==> src/rtl/qn_readout_pkg.sv <==
// qn_readout_pkg: shared constants, hit-word layout and FSM state type for
// the event readout block. The MARK state only exists when EVT_MARKER_EN
// is defined.
package qn_readout_pkg;

    localparam int TUBE_COUNT = 32;
    localparam int TIME_W     = 8;
    localparam int ID_W       = 8;
    localparam int IDX_W      = $clog2(TUBE_COUNT);
    localparam int HIT_CNT_W  = $clog2(TUBE_COUNT + 1);

    localparam logic [ID_W-1:0] MARKER_ID = 8'hFF;

    // One buffered word: tube number in the upper byte, tube time in the lower.
    typedef struct packed {
        logic [ID_W-1:0]   tube_id;
        logic [TIME_W-1:0] tube_time;
    } hit_word_t;

    typedef enum logic [1:0] {
        ST_IDLE = 2'd0,
`ifdef EVT_MARKER_EN
        ST_MARK = 2'd2,
`endif
        ST_SCAN = 2'd1
    } state_e;

endpackage

==> src/rtl/readout_fifo.sv <==
// readout_fifo: single-clock circular buffer of hit words with a registered
// empty flag. Pointers wrap modulo DEPTH (power of two); the occupancy counter
// has one extra bit so that full and empty are distinguishable.
import qn_readout_pkg::*;

module readout_fifo #(
    parameter int DEPTH = 64
) (
    input  logic      clk100,
    input  logic      rst_n,
    input  logic      push_i,
    input  hit_word_t push_data_i,
    input  logic      pop_i,
    output hit_word_t head_o,
    output logic      full_o,
    output logic      empty_o
);

    localparam int AW = $clog2(DEPTH);
    localparam logic [AW-1:0] PTR_ONE  = AW'(1);
    localparam logic [AW:0]   CNT_ONE  = (AW + 1)'(1);
    localparam logic [AW:0]   CNT_FULL = (AW + 1)'(DEPTH);

    hit_word_t     mem_q [DEPTH];
    logic [AW-1:0] wr_ptr_q;
    logic [AW-1:0] rd_ptr_q;
    logic [AW:0]   count_q;
    logic [AW:0]   count_d;
    logic          empty_q;
    logic          do_push;
    logic          do_pop;

    assign full_o  = (count_q == CNT_FULL);
    assign empty_o = empty_q;
    assign head_o  = mem_q[rd_ptr_q];
    assign do_push = push_i && !full_o;
    assign do_pop  = pop_i && !empty_q;

    // Occupancy next-state: simultaneous push and pop leaves it unchanged.
    always_comb begin
        count_d = count_q;
        case ({do_push, do_pop})
            2'b10:   count_d = count_q + CNT_ONE;
            2'b01:   count_d = count_q - CNT_ONE;
            default: count_d = count_q;
        endcase
    end

    // Storage write port.
    // NOTE: the memory array has no reset; its contents are only ever read
    // behind the pointers, so clearing it would cost flops for no benefit.
    always_ff @(posedge clk100) begin
        if (do_push) begin
            mem_q[wr_ptr_q] <= push_data_i;
        end
    end

    // Pointers, occupancy and the registered empty flag.
    always_ff @(posedge clk100 or negedge rst_n) begin
        if (!rst_n) begin
            wr_ptr_q <= '0;
            rd_ptr_q <= '0;
            count_q  <= '0;
            empty_q  <= 1'b1;
        end else begin
            if (do_push) wr_ptr_q <= wr_ptr_q + PTR_ONE;
            if (do_pop)  rd_ptr_q <= rd_ptr_q + PTR_ONE;
            count_q <= count_d;
            empty_q <= (count_d == '0);
        end
    end

endmodule

==> src/rtl/event_readout.sv <==
// event_readout: snapshots a closed capture window, scans the 32 tubes one per
// cycle pushing {tube, time} for every hit into readout_fifo, and pops words
// to the RPi on synchronized RD_CLK rising edges. Defining EVT_MARKER_EN adds
// an end-of-event marker word {8'hFF, hit count}.
import qn_readout_pkg::*;

module event_readout #(
    parameter int FIFO_DEPTH  = 64,
    parameter int SYNC_STAGES = 2
) (
    input  logic                           clk100,
    input  logic                           rst_n,
    input  logic                           evt_done,
    input  logic [0:TUBE_COUNT-1]          hit_mask,
    input  logic [0:TUBE_COUNT*TIME_W-1]   tuberad,
    output logic                           evt_busy,
    output logic [0:7]                     OTUBEN,
    output logic [0:7]                     OTUBER,
    input  logic                           RD_CLK,
    input  logic                           RD_EN,
    output logic                           RD_EMPTY,
    output logic                           RD_VALID
);

    localparam logic [IDX_W-1:0] IDX_ONE  = IDX_W'(1);
    localparam logic [IDX_W-1:0] IDX_LAST = IDX_W'(TUBE_COUNT - 1);

    logic [1:0]             rst_sync_q;
    logic                   rst_int_n;
    state_e                 state_q, state_d;
    logic [IDX_W-1:0]       idx_q, idx_d;
    logic [TUBE_COUNT-1:0]  mask_q;
    logic [TIME_W-1:0]      time_q [TUBE_COUNT];
    logic                   snap_en;
    logic                   push;
    hit_word_t              push_word;
    hit_word_t              head;
    logic                   fifo_full;
    logic                   fifo_empty;
    logic [SYNC_STAGES-1:0] rd_clk_sync_q;
    logic [SYNC_STAGES-1:0] rd_en_sync_q;
    logic                   rd_clk_prev_q;
    logic                   read_evt;
    logic                   pop;
    logic [ID_W-1:0]        otuben_q;
    logic [TIME_W-1:0]      otuber_q;
    logic                   rd_valid_q;
`ifdef EVT_MARKER_EN
    logic [HIT_CNT_W-1:0]   hit_cnt_q;
    localparam logic [HIT_CNT_W-1:0] HIT_ONE = HIT_CNT_W'(1);
`endif

    // Reset bridge: assertion is immediate, release is aligned to clk100.
    always_ff @(posedge clk100 or negedge rst_n) begin
        if (!rst_n) rst_sync_q <= 2'b00;
        else        rst_sync_q <= {rst_sync_q[0], 1'b1};
    end
    assign rst_int_n = rst_sync_q[1];

    // Scan controller: accept an event in IDLE, walk the tubes, stall on full.
    always_comb begin
        state_d   = state_q;
        idx_d     = idx_q;
        snap_en   = 1'b0;
        push      = 1'b0;
        push_word = '{tube_id: ID_W'(idx_q), tube_time: time_q[idx_q]};
        case (state_q)
            ST_IDLE: begin
                if (evt_done) begin
                    snap_en = 1'b1;
                    idx_d   = '0;
                    state_d = ST_SCAN;
                end
            end
            ST_SCAN: begin
                // A hit with nowhere to go holds the index so nothing is dropped.
                if (!mask_q[idx_q] || !fifo_full) begin
                    push  = mask_q[idx_q];
                    idx_d = idx_q + IDX_ONE;
                    if (idx_q == IDX_LAST) begin
`ifdef EVT_MARKER_EN
                        state_d = ST_MARK;
`else
                        state_d = ST_IDLE;
`endif
                    end
                end
            end
`ifdef EVT_MARKER_EN
            ST_MARK: begin
                push_word = '{tube_id: MARKER_ID, tube_time: TIME_W'(hit_cnt_q)};
                if (!fifo_full) begin
                    push    = 1'b1;
                    state_d = ST_IDLE;
                end
            end
`endif
            default: state_d = ST_IDLE;
        endcase
    end

    // FSM state, scan index and the hit mask snapshot.
    always_ff @(posedge clk100 or negedge rst_int_n) begin
        if (!rst_int_n) begin
            state_q <= ST_IDLE;
            idx_q   <= '0;
            mask_q  <= '0;
        end else begin
            state_q <= state_d;
            idx_q   <= idx_d;
            if (snap_en) begin
                for (int i = 0; i < TUBE_COUNT; i++) begin
                    mask_q[i] <= hit_mask[i];
                end
            end
        end
    end

    // Tube time snapshot; only ever read at indices whose mask bit is set.
    always_ff @(posedge clk100) begin
        if (snap_en) begin
            for (int i = 0; i < TUBE_COUNT; i++) begin
                time_q[i] <= tuberad[i*TIME_W +: TIME_W];
            end
        end
    end

`ifdef EVT_MARKER_EN
    // Number of tube words pushed for the event being scanned.
    always_ff @(posedge clk100 or negedge rst_int_n) begin
        if (!rst_int_n)                      hit_cnt_q <= '0;
        else if (snap_en)                    hit_cnt_q <= '0;
        else if (push && state_q == ST_SCAN) hit_cnt_q <= hit_cnt_q + HIT_ONE;
    end
`endif

    assign evt_busy = (state_q != ST_IDLE);

    readout_fifo #(
        .DEPTH (FIFO_DEPTH)
    ) u_fifo (
        .clk100      (clk100),
        .rst_n       (rst_int_n),
        .push_i      (push),
        .push_data_i (push_word),
        .pop_i       (pop),
        .head_o      (head),
        .full_o      (fifo_full),
        .empty_o     (fifo_empty)
    );

    // Bring the asynchronous RPi strobe and enable into clk100.
    always_ff @(posedge clk100 or negedge rst_int_n) begin
        if (!rst_int_n) begin
            rd_clk_sync_q <= '0;
            rd_en_sync_q  <= '0;
            rd_clk_prev_q <= 1'b0;
        end else begin
            rd_clk_sync_q <= {rd_clk_sync_q[SYNC_STAGES-2:0], RD_CLK};
            rd_en_sync_q  <= {rd_en_sync_q[SYNC_STAGES-2:0], RD_EN};
            rd_clk_prev_q <= rd_clk_sync_q[SYNC_STAGES-1];
        end
    end

    assign read_evt = rd_clk_sync_q[SYNC_STAGES-1] && !rd_clk_prev_q;
    assign pop      = read_evt && rd_en_sync_q[SYNC_STAGES-1] && !fifo_empty;

    // Output word register: load on a successful pop, flag refusals.
    always_ff @(posedge clk100 or negedge rst_int_n) begin
        if (!rst_int_n) begin
            otuben_q   <= '0;
            otuber_q   <= '0;
            rd_valid_q <= 1'b0;
        end else if (read_evt) begin
            if (pop) begin
                otuben_q   <= head.tube_id;
                otuber_q   <= head.tube_time;
                rd_valid_q <= 1'b1;
            end else begin
                rd_valid_q <= 1'b0;
            end
        end
    end

    assign OTUBEN   = otuben_q;
    assign OTUBER   = otuber_q;
    assign RD_VALID = rd_valid_q;
    assign RD_EMPTY = fifo_empty;

endmodule

==> config.mk <==
export PLATFORM = asap7
export DESIGN_NAME = event_readout
export DESIGN_NICKNAME = d
export VERILOG_FILES = /design/src/rtl/qn_readout_pkg.sv /design/src/rtl/readout_fifo.sv /design/src/rtl/event_readout.sv
export SDC_FILE = /design/constraint.sdc
export NUM_CORES = 1
export LEC_CHECK = 0
export BUFFER_PORTS_ARGS = -buffer_cell BUFx4_ASAP7_75t_R
export CORE_ASPECT_RATIO = 0.9
export CORE_MARGIN = 1
export CORE_UTILIZATION = 50
export CORNER = BC
export CTS_BUF_LIST = BUFx8_ASAP7_75t_R
export DETAILED_ROUTE_END_ITERATION = 8
export PLACE_DENSITY = 0.79
export SLEW_MARGIN = 10
export SYNTH_ARGS = -nofsm -noshare
export SYNTH_HDL_FRONTEND = slang
export SYNTH_SLANG_ARGS = --single-unit
==> constraint.sdc <==
# times in ps, capacitances in fF
create_clock -name clk100 -period 415 [get_ports clk100]
set_input_delay 83 -clock clk100 [delete_from_list [all_inputs] [get_ports clk100]]
set_output_delay 83 -clock clk100 [all_outputs]
set_load 3 [all_outputs]
==> results.tsv, run 1 <==
metric	value	unit
Ys Warns	2	
CP Class	reg -> reg	
die area	1769	sq um
Cell Rows	140	
Max Clock Skew	11.22	ps
reg2reg setup slack	1	ps
Finished Core Util	53.54	%
cell area after synthesis	802.3	sq um
status	completed	
synthesized instance count	6186	
pin count of the biggest net entering global routing	210	
Switching Fraction	37.07	%
CTS max path bufs	3	
Power, Total	23.15	mW
measured slew at the worst slew-check pin	244.1	ps
maxcap violations	0	
WP data arrival	490	ps
smallest hold slack	15.85	ps
DP Worst Slack	25.37	ps
Logic pwr share	48.5	%
Most used DFF post-synth	DFFHQNx1	
core area	1594	sq um
drt total wl	18.37	mm
Critical Path End	u_fifo.mem_q[45][4]$_DFFE_PP_	
Cell Count, Final, Fillers Out	6749	
grt total ovfl	0	
origin of the critical flop-to-flop path	idx_q[1]$_DFFE_PN0P_	
period utilization	99.64	%
count of final setup violators	0	
peak supply drop	9.299	mV
setup slack after layout	1.487	ps
Final Critical Period	413.5	ps
RSZ-0062 raised after global routing	false	
Syn Area/Cell	0.1297	sq um
router iterations before antenna repair	4	
clk slew on worst S/H paths	13	ps
CTS H-tree depth	4	
Post-DP HPWL	11.83	mm
Die H	40.00	microns
CTS tree	built	
placed instance count	6508	
M4 Wirelength	2.482	mm
Slew HR	23.71	%
Hold WC Path Type	in -> reg	
first-pass GRT wire length	27.48	mm
clock root buffer	BUFx8	
Setup TNS Final	0	ps
power share of the clock group	14.4	%
WL M2	6.623	mm
final count of pins violating max slew	0	
most common cell after layout, fill and taps aside	DFFHQNx1	
total track usage	12.07	%
Fin. Hold Viols	0	
Int Pwr	14.57	mW
fin nets	6591	
leading cell types in the layout, fill and taps excluded	DFFHQNx1, AO21x1, NAND2x1	
distinct cell type count after synthesis	40	
CTS Buf Count	133	
CTS Sinks	1167	
num ports	312	
CP Launch Type	flip-flop	
CP Launch Point	idx_q[1]$_DFFE_PN0P_	
Initial Util	50.33	%
vias per inst	8.269	
DR WL M3	8.667	mm
design area	853.5	sq um
post-route ant nets	0	
placed instance area	820.7	sq um
Critical Path RT	492	ps
Chip Width	44.22	microns
Residual DRC	0	
vias post-DR	55810	
CP Capture Type	flip-flop	
GP Congestion	0.5712	
Worst-Skew Late Latency	85	ps
post-DR wirelength/cell	2.722	microns
post-synthesis sequential area ratio	43.28	%
RR Endpoint	u_fifo.mem_q[45][4]$_DFFE_PP_	
Pwr Density	27130	nW/um^2
Lkg Pwr	554.8	nW
#FFs+latches synth	1167	
fillers	7436	
P_sw	8.583	mW
Starting DRT DRC Count	1452	
share of cells above drive strength 1	30.81	%
max frequency	2418	MHz
vias in the first global route	48960	
part of the power in registers	37.1	%
critical path fanouts, max	95	
antenna cell count	0	
ys async rst share	6.769	%
PortBufs	308	
Synth-to-Final Area Change	6.378	%
r2r worst-path depth	9	
-- worst min path at each step --
| stage | from | slack [ps] | cells past startpoint | to |
|---|---|---|---|---|
| 2_1_floorplan | rd_clk_sync_q[0]$_DFF_PN0_ | 31 | 1 | rd_clk_sync_q[1]$_DFF_PN0_ |
| 3_3_place_gp | rst_sync_q[0]$_DFF_PN0_ | 31 | 1 | rst_sync_q[1]$_DFF_PN0_ |
| 3_5_place_dp | rd_clk_sync_q[0]$_DFF_PN0_ | 31 | 1 | rd_clk_sync_q[1]$_DFF_PN0_ |
| 4_1_cts | RD_EN | 5 | 2 | rd_en_sync_q[0]$_DFF_PN0_ |
| 5_1_grt | RD_EN | 6 | 2 | rd_en_sync_q[0]$_DFF_PN0_ |
| 6_report | RD_EN | 16 | 2 | rd_en_sync_q[0]$_DFF_PN0_ |
-- registers in the layout, summed over array words and instances (netlist names), 2 cells and up --
signal           count
u_fifo.mem_q       832
time_q             256
mask_q              32
OTUBER               8
u_fifo.count_q       7
u_fifo.rd_ptr_q      6
u_fifo.wr_ptr_q      6
OTUBEN               5
idx_q                5
rd_clk_sync_q        2
rd_en_sync_q         2
rst_sync_q           2
-- routing by layer --
metal	vias up	part of all wire (%)	track usage, %
M1	21020	-	-
M2	30270	36	29.19
M3	3961	47	23.58
M4	551	14	3.779
M5	2	3.2	2.623
M6	2	0.022	0.02769
M7	-	0	0
-- critical path, cell delays in order, from the launching register on --
cell	delay, ps
DFFASRHQNx1	58
BUFx10	35
OA211x2	70
OR3x1	21
AND3x1	17
OR3x1	26
AND2x2	30
BUFx6f	24
AND2x2	29
AO21x1	16
-- cell type report --
type / instances / area (sq um) / area share, %
Multi-Input combinational cell: 4193 / 401.2 / 47.00
Clock inverter: 79 / 4.709 / 0.5518
Clock buffer: 157 / 27.47 / 3.218
Sequential cell: 1167 / 347.2 / 40.68
Tap cell: 351 / 10.24 / 1.199
Timing Repair Buffer: 458 / 47.53 / 5.569
Inverter: 261 / 11.56 / 1.355
Tie cell: 83 / 3.630 / 0.4254
-- power by group through the flow --
stage	Sequential (mW)	Combinational, mW	Clock (mW)
global placement	8.70	11.0	0
floorplan	8.58	9.77	0
CTS	8.58	11.1	3.34
detailed placement	8.72	11.1	0
global route	8.66	11.6	3.48
finish	8.58	11.2	3.34
-- logic make-up (layout without fill, tap and decap cells) --
family / after synthesis / in the layout / synth area share [%]
compound gates: 2135 / 2135 / 27.25
flops: 1167 / 1167 / 43.28
fa+ha+maj: 1 / 1 / 0.02544
simple gates: 2043 / 2043 / 22.42
buf+inv: 824 / 955 / 6.733
other cells: 2 / 83 / 0.01090
xor+xnor: 14 / 14 / 0.2799
-- synthesized netlist by cell type, types with 2 or more instances --
master          n  area, sq um
XOR2x2          2       0.3208
OR2x2         107        9.360
AND4x2          3       0.3499
BUFx4f          4       0.4666
OAI22x1        24        3.499
AOI211x1       52        9.098
INVx1         260        11.37
DFFHQNx1     1088        317.3
OR4x1           7       0.7144
AO32x1          2       0.2333
AO31x2          2       0.4666
AO21x1       1025        89.67
DFFASRHQNx1    79        29.95
NAND3x1         2       0.3208
XNOR2x2        12        1.925
AND3x1        276        24.14
OA31x2         13        2.843
AND4x1          6       0.6124
NAND3x2         2       0.5832
BUFx3          45        3.937
AND2x2        395        34.55
OA33x2          4       0.5832
NAND2x1       625        54.68
AOI21x1       221        25.78
OAI21x1        15        1.750
NOR2x1        476        41.64
OR3x1         138        12.07
BUFx2         509        37.11
BUFx6f          2       0.2916
BUFx12f         3       0.7873
OA211x2       361        42.11
NAND2x2         5       0.7290
OA21x2        414        42.25
-- repair_timing --
action | CTS | global route
hold endpoints to repair | 4 | 0
endpoints found under the setup margin | 0 | 2
hold buffers | 4 | 0
setup buffers | 0 | 0
resized for setup | 0 | 2
No activity file was read; power rests on OpenSTA's default activity.
==> run 2: changes to the inputs <==
--- a/config.mk
+++ b/config.mk
@@ -5,14 +5,17 @@
 export SDC_FILE = /design/constraint.sdc
 export NUM_CORES = 1
 export LEC_CHECK = 0
+export ABC_CLOCK_PERIOD_IN_PS = 415
 export BUFFER_PORTS_ARGS = -buffer_cell BUFx4_ASAP7_75t_R
+export CELL_PAD_IN_SITES_DETAIL_PLACEMENT = 0
+export CELL_PAD_IN_SITES_GLOBAL_PLACEMENT = 1
 export CORE_ASPECT_RATIO = 0.9
 export CORE_MARGIN = 1
-export CORE_UTILIZATION = 50
+export CORE_UTILIZATION = 51
 export CORNER = BC
 export CTS_BUF_LIST = BUFx8_ASAP7_75t_R
 export DETAILED_ROUTE_END_ITERATION = 8
-export PLACE_DENSITY = 0.79
+export PLACE_DENSITY = 0.94
 export SLEW_MARGIN = 10
 export SYNTH_ARGS = -nofsm -noshare
 export SYNTH_HDL_FRONTEND = slang
==> run 2 against run 1 <==
Net effect:
- the run now ends with max-slew violations unresolved
- total power is 0.42% higher
- clock-buffer cell count up 6
- global-route usage is 0.33 points higher
- final cell count about the same
- fmax shrank 0.12%
- critical path depth unchanged
- sequential power about the same
- first-iteration DRC count fell by 13%
- largest cell class unchanged
==> results.tsv, run 2 (synthesized netlist as in run 1, its figures left out) <==
metric	value	unit
PortBufs	308	
maxcap violations	0	
Max Clock Skew	8.539	ps
global route hottest layer	M2	
Fin. Hold Viols	0	
RSZ-0062 raised after global routing	true	
Cell Count, Final, Fillers Out	6747	
GP Congestion	0.5757	
Lkg Pwr	555.9	nW
CP Buf/Inv Count	3	
r2r worst-path depth	9	
period utilization	99.76	%
grt total ovfl	0	
GR M2 Demand/Resource	29.96	%
leading cell types in the layout, fill and taps excluded	DFFHQNx1, AO21x1, NAND2x1	
WP data arrival	489	ps
Post-DP HPWL	11.88	mm
CTS tree	built	
Worst-Skew Late Latency	82	ps
Worst Hold End	time_q[12][3]$_DFFE_PP_	
max reg flops	832	
Hold Path Depth	2	
Power, Total	23.25	mW
M3 Resource Use GR	24.86	%
CTS H-tree depth	4	
final count of pins violating max slew	79	
Critical Path RT	490	ps
Reg with most FFs	u_fifo.mem_q	
post-route ant nets	0	
antenna cell count	0	
die area	1736	sq um
violated checks	max-slew violations	
CP Capture Type	flip-flop	
M4 usage	3.489	%
Slew HR	-14.73	%
smallest hold slack	18.11	ps
share of cells above drive strength 1	30.93	%
Hold WC Path Type	in -> reg	
CP Launch Type	flip-flop	
drt total wl	18.42	mm
vias per inst	8.286	
Die H	39.63	microns
measured slew at the worst slew-check pin	367.1	ps
largest registers	u_fifo.mem_q (832), time_q (256), mask_q (32)	
num ports	312	
pin count of the biggest net entering global routing	156	
Residual DRC	0	
Initial Util	51.22	%
Chip Width	43.81	microns
placed instance count	6506	
status	finished, violations left	
Final Critical Period	414.0	ps
CTS Buf Count	133	
Synth-to-Final Area Change	6.515	%
total track usage	12.40	%
most common cell after layout, fill and taps aside	DFFHQNx1	
critical path fanouts, max	59	
Starting DRT DRC Count	1267	
Pwr Density	27210	nW/um^2
peak supply drop	12.03	mV
max frequency	2415	MHz
reg2reg setup slack	1	ps
Cell Rows	139	
origin of the critical flop-to-flop path	idx_q[2]$_DFFE_PN0P_	
vias post-DR	55900	
clock root buffer	BUFx8	
CTS max path bufs	3	
core area	1567	sq um
router iterations before antenna repair	6	
Worst path top cell family by delay	simple AND/OR/NAND/NOR gates	
count of final setup violators	0	
CTS Sinks	1167	
clk slew on worst S/H paths	13	ps
vias in the first global route	49300	
crit-path cells	INVx2 -> BUFx6f -> OR3x1 -> AND3x1 -> OR3x1 -> AND2x2 -> BUFx3 -> AND2x2 -> AO21x1	
CP max-delay cell	DFFASRHQNx1	
RR Endpoint	u_fifo.mem_q[45][0]$_DFFE_PP_	
max incr delay on CP	60	ps
CP Class	reg -> reg	
fin nets	6591	
hold wc startpoint	tuberad[100]	
post-DR wirelength/cell	2.730	microns
first-pass GRT wire length	27.55	mm
==> run 2: cell types whose count changed in the layout (fill, tap and decap cells not counted), sizes merged <==
cell	previous run	this run
BUF	615	621
INV	338	333
==> run 2: worst register-to-register path: stages (launching register included) <==
cell	delay, ps
DFFASRHQNx1	60
INVx2	32
BUFx6f	33
OR3x1	103
AND3x1	16
OR3x1	28
AND2x2	32
BUFx3	30
AND2x2	58
AO21x1	16
==> run 2: area by class of cell <==
type,instances,area (sq um)
Clock buffer,163,28.52
Clock inverter,74,4.607
Fill cell,7531,712.0
Inverter,261,11.56
Multi-Input combinational cell,4193,401.2
Sequential cell,1167,347.2
Tap cell,348,10.15
Tie cell,83,3.630
Timing Repair Buffer,458,47.71
==> run 2: what timing repair did <==
| item | in CTS | in global routing |
|---|---|---|
| setup buffers | 0 | 0 |
| resized for setup | 0 | 1 |
| endpoints found under the hold margin | 4 | 0 |
| hold buffers | 4 | 0 |
| endpoints found under the setup margin | 0 | 16 |
==> run 2: stage by stage <==
stage	cell area, sq um	setup TNS, ps	util, %	setup WS, ps
final	854.6	0	54.55	0.9897
after global routing	854.6	-12.40	54.55	-1.584
after CTS	854.5	0	54.55	14.77
after detailed placement	821.1	0	52.41	12.50
after global placement	821.1	0	52.41	17.72
after floorplan	805.9	0	-	43.22
==> run 2: worst max path at each step <==
stage                                          end  cells after the start                  from  slack, ps
finish               u_fifo.mem_q[45][0]$_DFFE_PP_                      9  idx_q[2]$_DFFE_PN0P_          1
global route        u_fifo.mem_q[53][10]$_DFFE_PP_                      8  idx_q[2]$_DFFE_PN0P_         -2
CTS                  u_fifo.mem_q[53][9]$_DFFE_PP_                      8  idx_q[2]$_DFFE_PN0P_         15
detailed placement  u_fifo.mem_q[53][10]$_DFFE_PP_                      8  idx_q[2]$_DFFE_PN0P_         13
global placement    u_fifo.mem_q[53][11]$_DFFE_PP_                      8  idx_q[2]$_DFFE_PN0P_         18
floorplan                 u_fifo.empty_o$_DFF_PN1_                     14  idx_q[2]$_DFFE_PN0P_         43
==> run 2: power breakdown <==
group	switching, mW	internal, mW
clock	1.58	1.82
sequential	1.14	7.43
combinational	5.85	5.42
total	8.57	14.7
==> run 2: per-layer routing <==
| layer | wire length (microns) | share of wire [%] |
|---|---|---|
| M5 | 522 | 2.8 |
| M6 | 1 | 0.0054 |
| M4 | 2249 | 12 |
| M7 | 0 | 0 |
| M2 | 6779 | 37 |
| M3 | 8869 | 48 |
==> run 3: changes to the inputs <==
--- a/config.mk
+++ b/config.mk
@@ -7,15 +7,13 @@
 export LEC_CHECK = 0
 export ABC_CLOCK_PERIOD_IN_PS = 415
 export BUFFER_PORTS_ARGS = -buffer_cell BUFx4_ASAP7_75t_R
-export CELL_PAD_IN_SITES_DETAIL_PLACEMENT = 0
-export CELL_PAD_IN_SITES_GLOBAL_PLACEMENT = 1
 export CORE_ASPECT_RATIO = 0.9
 export CORE_MARGIN = 1
-export CORE_UTILIZATION = 51
+export CORE_UTILIZATION = 62
 export CORNER = BC
 export CTS_BUF_LIST = BUFx8_ASAP7_75t_R
 export DETAILED_ROUTE_END_ITERATION = 8
-export PLACE_DENSITY = 0.94
+export PLACE_DENSITY = 0.93
 export SLEW_MARGIN = 10
 export SYNTH_ARGS = -nofsm -noshare
 export SYNTH_HDL_FRONTEND = slang
==> run 3 against run 2 <==
Net effect:
- the run now ends clean
- clock skew increased by 0.78 ps
- non-clock buffer count decreased by 2
- first-iteration DRC count increased by 13%
- largest cell class unchanged
==> results.tsv, run 3 (synthesized netlist as in run 1, its figures left out) <==
metric	value	unit
Cell Rows	126	
CTS H-tree depth	4	
maxcap violations	0	
CP Launch Type	flip-flop	
Slew HR	27.56	%
measured slew at the worst slew-check pin	231.8	ps
vias per inst	8.529	
num ports	312	
placed instance area	819.9	sq um
CTS Buf Count	130	
Power, Total	23.06	mW
first-pass GRT wire length	27.58	mm
largest registers	u_fifo.mem_q (832), time_q (256), mask_q (32)	
share of cells above drive strength 1	30.69	%
CTS max path bufs	3	
pin count of the biggest net entering global routing	112	
Hold WC Path Type	in -> async	
GP Congestion	0.6042	
CP Class	reg -> reg	
Synth-to-Final Area Change	6.059	%
final count of pins violating max slew	0	
Fin. Hold Viols	0	
CTS Sinks	1167	
die area	1442	sq um
count of final setup violators	0	
critical path fanouts, max	77	
DP Worst Slack	37.49	ps
Worst-Skew Late Latency	83	ps
antenna cell count	0	
leading cell types in the layout, fill and taps excluded	DFFHQNx1, AO21x1, NAND2x1	
design area	850.9	sq um
router iterations before antenna repair	6	
WP data arrival	487	ps
status	completed	
core area	1288	sq um
post-DR wirelength/cell	2.725	microns
period utilization	98.99	%
peak supply drop	11.60	mV
Pwr Density	27100	nW/um^2
max frequency	2434	MHz
total track usage	14.69	%
grt total ovfl	0	
PortBufs	308	
Final Critical Period	410.8	ps
Setup TNS Final	0	ps
most common cell after layout, fill and taps aside	DFFHQNx1	
Die H	36.13	microns
Chip Width	39.92	microns
max reg flops	832	
origin of the critical flop-to-flop path	idx_q[0]$_DFFE_PN0P_	
setup slack after layout	4.193	ps
clock root buffer	BUFx8	
smallest hold slack	8.977	ps
CP Capture Type	flip-flop	
RSZ-0062 raised after global routing	false	
CTS tree	built	
drt total wl	18.26	mm
reg2reg setup slack	4	ps
Initial Util	62.30	%
fin nets	6586	
vias post-DR	57140	
r2r worst-path depth	9	
RR Endpoint	u_fifo.mem_q[29][5]$_DFFE_PP_	
Lkg Pwr	553.9	nW
Reg with most FFs	u_fifo.mem_q	
Residual DRC	0	
vias in the first global route	50820	
post-route ant nets	0	
clk slew on worst S/H paths	13	ps
Post-DP HPWL	11.89	mm
Starting DRT DRC Count	1438	
Critical Path RT	491	ps
Max Clock Skew	9.318	ps
-- run 3: cell types whose count changed in the layout (fill, tap and decap cells not counted), sizes merged --
cell,delta
BUF,-11
CKINVDC,-1
INV,-3
-- run 3: repair_timing --
item	in CTS	in global routing
setup buffers	0	0
setup endpoints to repair	0	1
gates resized for setup	0	1
endpoints found under the hold margin	4	0
hold buffers	3	0
-- run 3: how the worst max path moves through the flow --
stage	from	endpoint	slack, ps	depth (start not counted)
final	idx_q[0]$_DFFE_PN0P_	u_fifo.mem_q[29][5]$_DFFE_PP_	4	9
after global routing	idx_q[0]$_DFFE_PN0P_	u_fifo.mem_q[28][5]$_DFFE_PP_	3	11
after CTS	idx_q[0]$_DFFE_PN0P_	u_fifo.mem_q[24][1]$_DFFE_PP_	36	11
after detailed placement	idx_q[0]$_DFFE_PN0P_	u_fifo.mem_q[24][1]$_DFFE_PP_	37	11
after global placement	idx_q[0]$_DFFE_PN0P_	u_fifo.mem_q[24][1]$_DFFE_PP_	43	11
after floorplan	idx_q[2]$_DFFE_PN0P_	u_fifo.empty_o$_DFF_PN1_	43	14
-- run 3: cell type report --
class                   count  area, sq um
clock inverters            70        3.805
fillers                  5597        436.9
clock buffers             154        26.94
well taps                 316        9.215
multi-input cells        4193        401.2
tie cells                  83        3.630
flip-flops and latches   1167        347.2
repair buffers            456        47.37
inverters                 261        11.55
-- run 3: stage by stage --
stage | util, % | cells
floorplan | - | 6267
global placement | 63.67 | 6473
detailed placement | 63.67 | 6473
CTS | 66.07 | 6700
global route | 66.08 | 6700
finish | 66.08 | 6700
-- run 3: metal layers --
layer | routed length, microns | GRT usage, %
M3 | 8666 | 29.10
M6 | 12 | 0
M2 | 5737 | 34.72
M7 | 9 | 0.06528
M5 | 663 | 3.525
M4 | 3170 | 4.542
-- run 3: worst max-delay path, cell delays in order (launching register included) --
cell	delay [ps]
DFFASRHQNx1	49
BUFx6f	32
BUFx6f	32
OA211x2	52
OR3x1	21
AND3x1	16
OR3x1	25
AND2x2	33
BUFx6f	24
AO21x1	30
-- run 3: power by group --
part | total [mW] | switching, mW | internal (mW)
registers | 8.61 | 1.17 | 7.43
clock network | 3.25 | 1.53 | 1.72
logic | 11.2 | 5.85 | 5.36
total | 23.1 | 8.55 | 14.5
